File: config.mk
export PLATFORM = asap7
export DESIGN_NAME = cong_don_nhan_cong
export DESIGN_NICKNAME = d
export VERILOG_FILES = /design/src/rtl/cong_don_nhan_cong.sv
export SDC_FILE = /design/constraint.sdc
export NUM_CORES = 1
export LEC_CHECK = 0
export BUFFER_PORTS_ARGS = -buffer_cell BUFx3_ASAP7_75t_R
export CORE_AREA = 1 1 9.2 9.4
export CORNER = TC
export CTS_BUF_LIST = BUFx8_ASAP7_75t_R BUFx16f_ASAP7_75t_R
export CTS_CLUSTER_DIAMETER = 30
export DETAILED_ROUTE_END_ITERATION = 8
export DIE_AREA = 0 0 10.2 10.4
export GPL_TIMING_DRIVEN = 1
export PLACE_DENSITY_LB_ADDON = 0.08
export SLEW_MARGIN = 30
export SYNTH_ARGS = -nofsm -noshare
export SYNTH_HDL_FRONTEND = slang
export SYNTH_SLANG_ARGS = --single-unit
File: constraint.sdc
# times in ps, capacitances in fF
create_clock -name clk -period 860 [get_ports clk]
set_input_delay 0 -clock clk [delete_from_list [all_inputs] [get_ports clk]]
set_output_delay 0 -clock clk [all_outputs]
set_load 1 [all_outputs]
File: src/rtl/cong_don_nhan_cong.sv
// Frame accumulator downstream of nhan_cong: sums 9-bit beats until in_last, then holds the
// total, beat count and overflow flag until taken. Define CONG_DON_SATURATE_EN to clamp on overflow.
module cong_don_nhan_cong #(
  parameter int unsigned ACC_W = 16,
  parameter int unsigned CNT_W = 8
) (
  input  logic             clk,
  input  logic             rst_n,
  input  logic             in_valid,
  output logic             in_ready,
  input  logic [8:0]       in_data,
  input  logic             in_last,
  output logic             out_valid,
  input  logic             out_ready,
  output logic [ACC_W-1:0] out_sum,
  output logic [CNT_W-1:0] out_count,
  output logic             out_ovf
);

  localparam logic [ACC_W-1:0] SumMax = '1;
  localparam logic [CNT_W-1:0] CntMax = '1;

  typedef enum logic {StAcc, StHold} state_e;

  state_e           state_q, state_d;
  logic [ACC_W-1:0] sum_q, sum_d;
  logic [CNT_W-1:0] count_q, count_d;
  logic             ovf_q, ovf_d;

  logic             accept;
  logic             release_frame;
  logic [ACC_W:0]   add_full;
  logic             carry;

  // State register
  always_ff @(posedge clk or negedge rst_n) begin
    if (!rst_n) begin
      state_q <= StAcc;
    end else begin
      state_q <= state_d;
    end
  end

  // Next-state logic
  always_comb begin
    state_d = state_q;
    unique case (state_q)
      StAcc:   if (accept && in_last) state_d = StHold;
      StHold:  if (out_ready)         state_d = StAcc;
      default: state_d = StAcc;
    endcase
  end

  // Handshake outputs depend on state only, so out_ready never reaches in_ready combinationally
  always_comb begin
    in_ready  = 1'b0;
    out_valid = 1'b0;
    unique case (state_q)
      StAcc:   in_ready  = 1'b1;
      StHold:  out_valid = 1'b1;
      default: in_ready  = 1'b1;
    endcase
  end

  assign accept        = in_valid & in_ready;
  assign release_frame = out_valid & out_ready;

  assign add_full = {1'b0, sum_q} + {{(ACC_W - 8){1'b0}}, in_data};
  assign carry    = add_full[ACC_W];

  always_comb begin
    sum_d   = sum_q;
    count_d = count_q;
    ovf_d   = ovf_q;
    if (release_frame) begin
      sum_d   = '0;
      count_d = '0;
      ovf_d   = 1'b0;
    end else if (accept) begin
`ifdef CONG_DON_SATURATE_EN
      // Once clamped, the sum stays pinned at the maximum for the rest of the frame
      sum_d = (carry || ovf_q) ? SumMax : add_full[ACC_W-1:0];
`else
      sum_d = add_full[ACC_W-1:0];
`endif
      count_d = (count_q == CntMax) ? count_q : count_q + 1'b1;
      ovf_d   = ovf_q | carry;
    end
  end

  always_ff @(posedge clk or negedge rst_n) begin
    if (!rst_n) begin
      sum_q   <= '0;
      count_q <= '0;
      ovf_q   <= 1'b0;
    end else begin
      sum_q   <= sum_d;
      count_q <= count_d;
      ovf_q   <= ovf_d;
    end
  end

  assign out_sum   = sum_q;
  assign out_count = count_q;
  assign out_ovf   = ovf_q;

endmodule

## Word level (Yosys, flattened, before mapping)

Cells that the tools add are included.
Widths: inputs -> output; s select.

| operators by class | value |
|---|---|
| add/subtract/negate cells | 2 |
| equal/unequal tests | 2 |
| muxes and demuxes | 12 |
| bitwise operators | 4 |
| reduce and logical (&&, ||, !) cells | 3 |

Operator list:

| cell | count |
|---|---|
| $mux 16 | 2 |
| $mux 8 | 3 |
| $add 16x9->17 | 1 |
| $add 8x1->8 const B | 1 |
| $eq 8x8->1 const B | 1 |
| $mux 1 | 6 |
| $and 1x1->1 | 2 |
| $ne 2x2->1 const B | 1 |
| $pmux 1 s2 | 1 |
| $reduce_and 2->1 | 1 |
| $reduce_bool 2->1 | 1 |
| $logic_and 1x1->1 | 1 |
| $not 1->1 | 1 |
| $or 1x1->1 | 1 |

| storage, ports and cells | value |
|---|---|
| bits in registers | 26 |
| input port bits | 14 |
| output and inout port bits | 27 |
| logic and storage cells | 27 |

## Longest topological paths before layout

Gate-level depths: netlist of run 1.

| logic depth | value |
|---|---|
| depth after elaboration | 5 |
| mapped depth | 10 |
| gate-level depth less buffers | 10 |

## Worst setup path before layout of run 1

No wires, ideal clock.

| path | value |
|---|---|
| path kind | reg-to-reg |
| start point | register sum_q[0], in the netlist out_sum[0] |
| end point | register sum_q[10], in the netlist out_sum[10] |
| library setup time | 26.5 ps |
| arrival | 312.9 ps |
| required time | 833.5 ps |
| slack | 520.6 ps |
| cell stages (with the launch flop) | 11 |
| path buffers | 0 |
| clock period less this slack | 339.4 ps |
| path through | DFFASRHQNx1 > INVx2 > AND2x2 > FAx1 > INVx1 > MAJx2 > MAJx2 > AO21x1 > AOI21x1 > NOR3x1 > OAI21x1 |

| between the ends | value |
|---|---|
| word-level cells in the longest chain between the ends | 3 |

Ends and longest elaborated chain:

| element | line | text |
|---|---|---|
| start, declared | 26 | `logic [ACC_W-1:0] sum_q, sum_d;` |
| start signal, assigned | 97 | `sum_q <= sum_d;` |
| $add 16x9->17 | 68 | `assign add_full = {1'b0, sum_q} + {{(ACC_W - 8){1'b0}}, in_data};` |
| $mux 16 | 79 | `end else if (accept) begin` |
| $mux 16 | 75 | `if (release_frame) begin` |

Every way passes these cells. The select of a mux whose other input is x is not followed.
A chain may end at the register's enable or synchronous reset.

## Worst setup path after layout of run 1

| path | value |
|---|---|
| start point | register sum_q[0], in the netlist out_sum[0] |
| end point | register sum_q[12], in the netlist out_sum[12] |

Same word-level chain as after synthesis.

==> metrics.txt, run 1 <==
status finished with violations; Synth area leader DFFASRHQNx1; count leader, synth DFFASRHQNx1; Synth Cell Area 26.8 µm²; Die X 10.2 µm; Worst Setup Start Kind flip-flop; maxcap violations 0; VDD IR max around 0.0012 V; Clk pin slew, worst setup/hold paths 20 ps; area delta synth->final 27.2%; die outline height 10.4 µm; asr flop ratio synth 100%; H-tree depth 1; Slew Viols, Final 0; clk_skew 2.90 ps; ys flop type DFFASRHQNx1; Netlist cell types a little over 40; Setup TNS 0 ps; Final Setup Violations 0; DPL Wire Length 405 µm; Syn Inst Count 199; PortBufs 40; peak fanout along the critical path 7; CP max-delay cell DFFASRHQNx1; row cnt 30; fill cell count ~380; DR iter-0 viols 45; CTS max path bufs 2; crit path DAT 390 ps; Seq cells post-synth 26; P_leak 25.2 nW; worst min path class input port to asynchronous set/reset pin; hold slack -4.28 ps; TritonCTS Buffers 3; clock latency on the worst-skew pair between 40 and 50 ps; post-synth top area share 36.7%; Critical Path RT a little under 900 ps; actual slew at the worst max-slew pin 140 ps; largest net degree at the start of global routing 27; worst reg2reg endpoint out_sum[12]; Post-Layout Cell Count around 330; Ys Warns 1; DRC viols 0; ant diodes 0; die area 106 µm²; vias 2,114; critical path's largest stage delay roughly 64 ps; Initial Util 40.6%; violated checks hold timing; fmax between 2 and 3 GHz; layout cell share with drive strength beyond 1 41.8%; Power, Total approximately 0.18 mW; DRT antenna net count 0; global route overflow 0; num ports 41; sequential fraction of the synthesis area 36.7%; Synth area leaders DFFASRHQNx1, OAI21x1, XNOR2x2; reg-to-reg setup timing slack 501 ps; vias in the first global route 1,980; gpl congestion ~0.53; mean cell area of the mapped netlist 0.135 µm²; RSZ-0062 raised after global routing no; fin crit share 41.8%; Power Dens Cells 5380 mW/mm²; CORE AREA 66.0 µm²; first-pass GRT wire length between 800 and 900 µm; endpoints failing hold 5; Crit Path Class flip-flop to flip-flop; Vias/cell 6.35; final core utilization about 52%; Pre-Repair DR Iteration Count 2; clock sinks 26; cells on worst reg2reg path 10; CTS root buf BUFx8; FF-to-FF Start out_sum[0]; Setup Fix Bufs, Post-CTS 0; GRT Util Overall 6.43%; fin crit period around 360 ps; critical path cell sequence INVx2 -> AND2x2 -> FAx1 -> INVx1 -> MAJx2 -> MAJx2 -> AO21x1 -> AOI21x1 -> OA21x2 -> OA21x2; routed len/inst 1.62 µm; final wirelength 540 µm; CP endpoint kind flip-flop; nets 289; CTS tree built; top cells by count, synth DFFASRHQNx1, INVx1; placed cell count ~320; Max-slew headroom 56.2%
stage by stage:
step                      hold slack [ps]  cell area [µm²]  setup slack (ps)
after floorplan                     -21.2             27.9               521
after global placement               13.2             32.7               506
after detailed placement             12.7             32.7               501
after CTS                           0.862             34.1               501
after global routing                 1.63             34.1               489
final                               -4.28             34.1               501
worst max-delay path, delay by kind of cell (launching register included):
| kind | cells | cell delay [ps] |
|---|---|---|
| AOI/OAI and AO/OA | 4 | 131 |
| adders and majority gates | 3 | 89 |
| DFF | 1 | 64 |
| buffers and inverters | 2 | 32 |
| and+or+nand+nor | 1 | 24 |
cell type report:
| class | count | area [µm²] | share of cell area, % |
|---|---|---|---|
| Inverter | 32 | 1.56 | 4.57 |
| Clock inverter | 1 | 0.0729 | 0.213 |
| Tap cell | 60 | 1.75 | 5.12 |
| Timing Repair Buffer | 51 | 4.30 | 12.6 |
| Clock buffer | 3 | 0.525 | 1.54 |
| Tie cell | 26 | 1.14 | 3.33 |
| Multi-Input combinational cell | 134 | 14.9 | 43.8 |
| Sequential cell | 26 | 9.86 | 28.9 |
report_power, final:
| part | internal, mW | switching (mW) | leakage (nW) |
|---|---|---|---|
| Combinational | 0.0547 | 0.0471 | 20.3 |
| Clock | 0.0124 | 0.0121 | 0.793 |
| Sequential | 0.0424 | 0.0148 | 4.05 |
what timing repair did:
item / 4_1_cts / 5_1_grt
hold buffers: 11 / 0
hold endpoints to repair: 37 / 0
resized for setup: 0 / 0
placed cells by master (no fill, tap or decap), types with 5 or more instances in the layout:
| master | Yosys | layout |
|---|---|---|
| BUFx3 | 0 | 40 |
| DFFASRHQNx1 | 26 | 26 |
| TIEHIx1 | 1 | 26 |
| INVx1 | 25 | 25 |
| AND2x2 | 12 | 12 |
| AND3x1 | 12 | 12 |
| AO21x1 | 12 | 12 |
| OAI21x1 | 12 | 12 |
| BUFx2 | 6 | 11 |
| OR3x1 | 10 | 10 |
| NAND2x1 | 8 | 8 |
| XNOR2x2 | 8 | 8 |
| MAJx2 | 7 | 7 |
| OA21x2 | 6 | 6 |
| OR4x1 | 6 | 6 |
| INVx2 | 5 | 5 |
routing by layer:
metal  wire, µm  GRT usage, %  share of wire [%]  vias up
M1            -             -                  -      817
M2          215          14.7                 40     1177
M3          260          12.7                 48       94
M4           43          2.12                8.0       26
M5           20          1.92                3.7        0
M6            0             0                  0        0
M7            0             0                  0        -
sequential cells by signal, indices dropped and copies added, names as in the netlist:
| signal | flops |
|---|---|
| state_q | 1 |
| out_count | 8 |
| out_sum | 16 |
| out_ovf | 1 |
worst max-delay path by stage:
stage	startpoint	endpoint	slack [ps]	cells after the start
floorplan	out_sum[0]	out_sum[10]	521	10
global route	out_sum[0]	out_sum[12]	489	10
finish	out_sum[0]	out_sum[12]	501	10
global placement	out_sum[0]	out_sum[10]	506	10
CTS	out_sum[0]	out_sum[12]	501	10
detailed placement	out_sum[0]	out_sum[10]	501	10
logic make-up (layout without fill, tap and decap cells):
family / after synthesis / count (layout) / share of synthesized area, %
AO/OA/AOI/OAI: 50 / 50 / 21.8
XOR/XNOR: 10 / 10 / 5.98
adder cells (fa/ha/maj): 8 / 8 / 4.18
buffers and inverters: 38 / 87 / 7.44
flip-flops: 26 / 26 / 36.7
other: 1 / 26 / 0.163
AND/OR/NAND/NOR: 66 / 66 / 23.7
Power figures use the tool's default switching activity.
==> run 2: changes to the inputs <==
==> constraint.sdc (replaced) <==
# times in ps, capacitances in fF
create_clock -name clk -period 300 [get_ports clk]
set_input_delay 0 -clock clk [delete_from_list [all_inputs] [get_ports clk]]
set_output_delay 0 -clock clk [all_outputs]
set_load 1 [all_outputs]
==> run 2 against run 1 <==
Compared with the run above: the run ends with setup timing unresolved; non-clock buffer count is 32 higher; count of clock-buffer cells in the layout unchanged; setup slack worse by 520 ps; fmax is 14% higher; sequential share of layout area down 2.4 points; core utilization is 4.6 points higher; critical path type unchanged; highest routed layer unchanged.
==> metrics.txt, run 2 (same netlist as run 1, synthesis figures left out) <==
num ports 41; endpoints failing hold 0; CTS root buf BUFx8; end of the critical path out_sum[8]; Post-Layout Cell Count 364; peak fanout along the critical path 4; Max-slew headroom 62.3%; worst reg2reg endpoint out_sum[8]; reg-to-reg setup timing slack -16 ps; maxcap violations 0; area of the multi-input gates 15.0 µm²; CTS tree built; Power Dens Cells 16,300 mW/mm²; fin crit share 105%; global route overflow 0; FF-to-FF Start out_sum[0]; Slew Viols, Final 0; RSZ-0062 raised after global routing yes; die outline height 10.4 µm; vias 2,248; clock sinks 26; placed cell count roughly 350; DP Worst Slack -36.2 ps; row cnt 30; cells on worst reg2reg path 11; Power, Total around 0.6 mW; fin crit period 316 ps; Initial Util 40.6%; H-tree depth 1; status finished with violations; Worst Setup Start Kind flip-flop; DPL Wire Length roughly 440 µm; PortBufs 40; area delta synth->final 38.5%; CP endpoint kind flip-flop; Crit Path Class flip-flop to flip-flop; violated checks setup timing; fmax 3.16 GHz; gpl congestion 0.520; CORE AREA 66.0 µm²; P_leak 29.7 nW; DRC viols 0; final wirelength 569 µm; routed len/inst 1.56 µm; max FFs per register 16; actual slew at the worst max-slew pin 121 ps; fill cell count 382; GRT Util Overall 6.76%; final core utilization 56.3%; vias in the first global route 2,117; worst min path class input port to asynchronous set/reset pin; nets 321; most frequent cells in the layout BUFx3, DFFASRHQNx1, TIEHIx1; Vias/cell 6.18; Pre-Repair DR Iteration Count 2; layout cell share with drive strength beyond 1 48.0%; die area 106 µm²; most common cell after layout, fill and taps aside BUFx3; Die X 10.2 µm; ant diodes 0; critical path launch point out_sum[0]; hold slack 1.87 ps; DR iter-0 viols 40; Final Setup Violations 9; largest net degree at the start of global routing 27; CTS max path bufs 2; VDD IR max roughly 0.0034 V; clock latency on the worst-skew pair 46 ps; final worst slack -16.5 ps; TritonCTS Buffers 3; crit path DAT 359 ps; first-pass GRT wire length 930 µm; clk_skew 1.77 ps; Clk pin slew, worst setup/hold paths 18 ps; Critical Path RT 342 ps; DRT antenna net count 0; Register Area 9.86 µm²
[run 2: final cells by class]
cell class | count | share of cell area [%]
Sequential cell | 26 | 26.5
Timing Repair Buffer | 83 | 19.7
Multi-Input combinational cell | 134 | 40.4
Clock buffer | 3 | 1.41
Inverter | 32 | 4.20
Tie cell | 26 | 3.06
Tap cell | 60 | 4.71
[run 2: worst max-delay path, stage by stage, from the launching register on]
cell and delay, ps:
DFFASRHQNx1 64, INVx2 12, AND2x4 21, FAx1 24, INVx1 13, MAJx2 27, MAJx2 27, AO21x2 31
BUFx3 21, OAI21x1 14, XNOR2x2 37, AO21x1 20
[run 2: repair_timing]
| item | in CTS | in global routing |
|---|---|---|
| pin swaps | 21 | 9 |
| gates resized for setup | 0 | 1 |
| endpoints found under the hold margin | 37 | 0 |
| endpoints found under the setup margin | 12 | 12 |
| hold buffers | 11 | 0 |
| setup buffers | 4 | 0 |
[run 2: layer usage]
metal | part of all wire (%) | global-route usage (%) | vias up | wire (µm)
M1 | - | - | 880 | -
M2 | 42 | 16.3 | 1249 | 239
M3 | 47 | 13.1 | 101 | 267
M4 | 7.9 | 1.89 | 18 | 45
M5 | 3.0 | 1.72 | 0 | 17
M6 | 0 | 0 | 0 | 0
M7 | 0 | 0 | - | 0
[run 2: worst min-delay path by stage]
stage | start | end | slack, ps | cells past startpoint
2_1_floorplan | rst_n | out_count[0] | -21 | 0
3_3_place_gp | rst_n | out_sum[15] | 13 | 1
3_5_place_dp | rst_n | out_sum[15] | 14 | 1
4_1_cts | in_data[3] | out_sum[3] | 3 | 4
5_1_grt | in_data[3] | out_sum[3] | 4 | 4
6_report | rst_n | out_sum[15] | 2 | 3
[run 2: metrics by stage]
stage	setup TNS [ps]	area, µm²
2_1_floorplan	-107	28.0
3_3_place_gp	-123	35.4
3_5_place_dp	-155	35.4
4_1_cts	-92.4	37.1
5_1_grt	-192	37.2
6_report	-83.5	37.2
[run 2: power breakdown]
group,switching (mW),internal [mW]
registers,0.0338,0.122
logic,0.160,0.223
clock network,0.0321,0.0344
==> run 3: changes to the inputs <==
--- a/config.mk
+++ b/config.mk
@@ -6,14 +6,15 @@
 export NUM_CORES = 1
 export LEC_CHECK = 0
 export BUFFER_PORTS_ARGS = -buffer_cell BUFx3_ASAP7_75t_R
+export CAP_MARGIN = 20
 export CORE_AREA = 1 1 9.2 9.4
 export CORNER = TC
 export CTS_BUF_LIST = BUFx8_ASAP7_75t_R BUFx16f_ASAP7_75t_R
 export CTS_CLUSTER_DIAMETER = 30
 export DETAILED_ROUTE_END_ITERATION = 8
 export DIE_AREA = 0 0 10.2 10.4
-export GPL_TIMING_DRIVEN = 1
-export PLACE_DENSITY_LB_ADDON = 0.08
+export GPL_TIMING_DRIVEN = 0
+export PLACE_DENSITY = 0.63
 export SLEW_MARGIN = 30
 export SYNTH_ARGS = -nofsm -noshare
 export SYNTH_HDL_FRONTEND = slang
==> run 3 against run 2 <==
Compared with the run above: the flow finishes with violations (hold timing, setup timing); non-clock buffer count down 12; core utilization decreased by 1.9 points; die area stayed put; count of clock-buffer cells in the layout unchanged; first-iteration DRC count rose by 15%; sequential share of layout area grew 0.91 points.
==> metrics.txt, run 3 (same netlist as run 1, synthesis figures left out) <==
Vias/cell approximately 6.2; DPL Wire Length 406 µm; vias in the first global route between 2,000 and 2,500; DP Worst Slack -49.9 ps; CTS root buf BUFx8; row cnt 30; final worst slack -31.9 ps; ant diodes 0; endpoints failing hold 7; H-tree depth 1; M2 Wirelength 213 µm; CP max-delay cell DFFASRHQNx1; VDD IR max 0.00393 V; Crit Path Class flip-flop to flip-flop; crit path DAT about 360 ps; TritonCTS Buffers 3; die outline height 10.4 µm; fin crit share 111%; clock sinks 26; maxcap violations 0; most frequent cells in the layout BUFx3, DFFASRHQNx1, TIEHIx1; GRT Util Overall 6.43%; DR iter-0 viols 46; Post-Layout Cell Count approximately 350; M4 routed WL 41 µm; critical path cell sequence INVx2 -> AND2x4 -> FAx1 -> INVx1 -> MAJx2 -> MAJx2 -> AO21x2 -> AOI21x1 -> OA21x2 -> OA21x2; fin crit period 332 ps; placed cell count 323; peak fanout along the critical path 7; global route overflow 0; Resized cells post-CTS 0; most common cell after layout, fill and taps aside BUFx3; P_leak 27.7 nW; Critical Path RT 332 ps; Die X around 10 µm; Clk pin slew, worst setup/hold paths 20 ps; area delta synth->final 33.9%; Worst Setup Start Kind flip-flop; max FFs per register 16; final wirelength about 540 µm; fmax 3.01 GHz; clk_skew 2.94 ps; fill cell count ~370; M3 wire length about 270 µm; actual slew at the worst max-slew pin approximately 120 ps; largest net degree at the start of global routing 27; Final Setup Violations 9; Slew Viols, Final 0; PortBufs 39; routed len/inst 1.54 µm; Power Dens Cells 15,800 mW/mm²; Pre-Repair DR Iteration Count 3; Initial Util 40.6%; DRT antenna net count 0; M4 usage about 2.0%; Max-slew headroom 61.6%; violated checks hold timing, setup timing; critical path's largest stage delay 66 ps; CP endpoint kind flip-flop; num ports 41; first-pass GRT wire length 905 µm; delay-heaviest family, CP compound AO/OA/AOI/OAI gates; hold slack -2.27 ps; FF-to-FF Start out_sum[0]; die area 106 µm²; vias 2,175; CTS tree built; GRT M2 Usage 14.6%; CORE AREA 66.0 µm²; nets 309; GRT busiest layer M2; Power, Total approximately 0.57 mW; RSZ-0062 raised after global routing yes; CTS max path bufs 2; gpl congestion 0.525; status finished with violations; DRC viols 0; layout cell share with drive strength beyond 1 a little under half; critical path launch point out_sum[0]; clock latency on the worst-skew pair 47 ps; worst min path class input port to asynchronous set/reset pin; final core utilization between 50% and 60%; M3 GRT Util 13.2%; CP Buf/Inv Count 2
==> run 3: worst paths after layout <==
kind	end	slack [ps]	depth (start not counted)
max	out_sum[12]	-32	10
min	out_sum[8]	-2	3
max reg2reg	out_sum[12]	-32	10
min reg2reg	out_ovf	57	1
max in group asynchronous	out_sum[3]	271	3
min in group clk	out_sum[14]	1	4
==> run 3: what timing repair did <==
action	in CTS	in global routing
endpoints found under the setup margin	11	11
pin swaps	18	15
cloned	0	0
endpoints found under the hold margin	37	0
hold buffers	11	0
setup buffers	13	3
==> run 3: tightest hold or removal path, stage by stage <==
cell and delay (ps):
BUFx2 13, BUFx3 14, BUFx2 53
==> run 3: metrics by stage <==
| step | setup TNS (ps) | hold WS (ps) | instance area [µm²] |
|---|---|---|---|
| after floorplan | -107 | -21.2 | 28.0 |
| after global placement | -215 | 13.0 | 33.2 |
| after detailed placement | -215 | 13.4 | 33.2 |
| after CTS | -120 | 1.51 | 35.8 |
| after global routing | -213 | 2.64 | 35.9 |
| final | -134 | -2.27 | 35.9 |
==> run 3: layer usage <==
layer / up-vias / share of wire (%)
M1: 857 / -
M2: 1196 / 39
M3: 96 / 50
M4: 26 / 7.6
M5: 0 / 3.1
M6: 0 / 0
M7: - / 0
==> run 3: area by class of cell <==
type,instances,area [µm²],area share (%)
clock inverters,1,0.0729,0.203
plain buffers,6,0.437,1.22
well taps,60,1.75,4.87
repair buffers,65,5.58,15.5
clock buffers,3,0.525,1.46
flip-flops and latches,26,9.86,27.4
tie cells,26,1.14,3.16
inverters,32,1.56,4.34
multi-input cells,134,15.0,41.8
==> run 3: power by group <==
group	total (mW)	internal (mW)	switching (mW)	leakage, nW
logic	0.346	0.190	0.156	22.8
registers	0.152	0.122	0.0302	4.05
clock network	0.0700	0.0357	0.0343	0.793
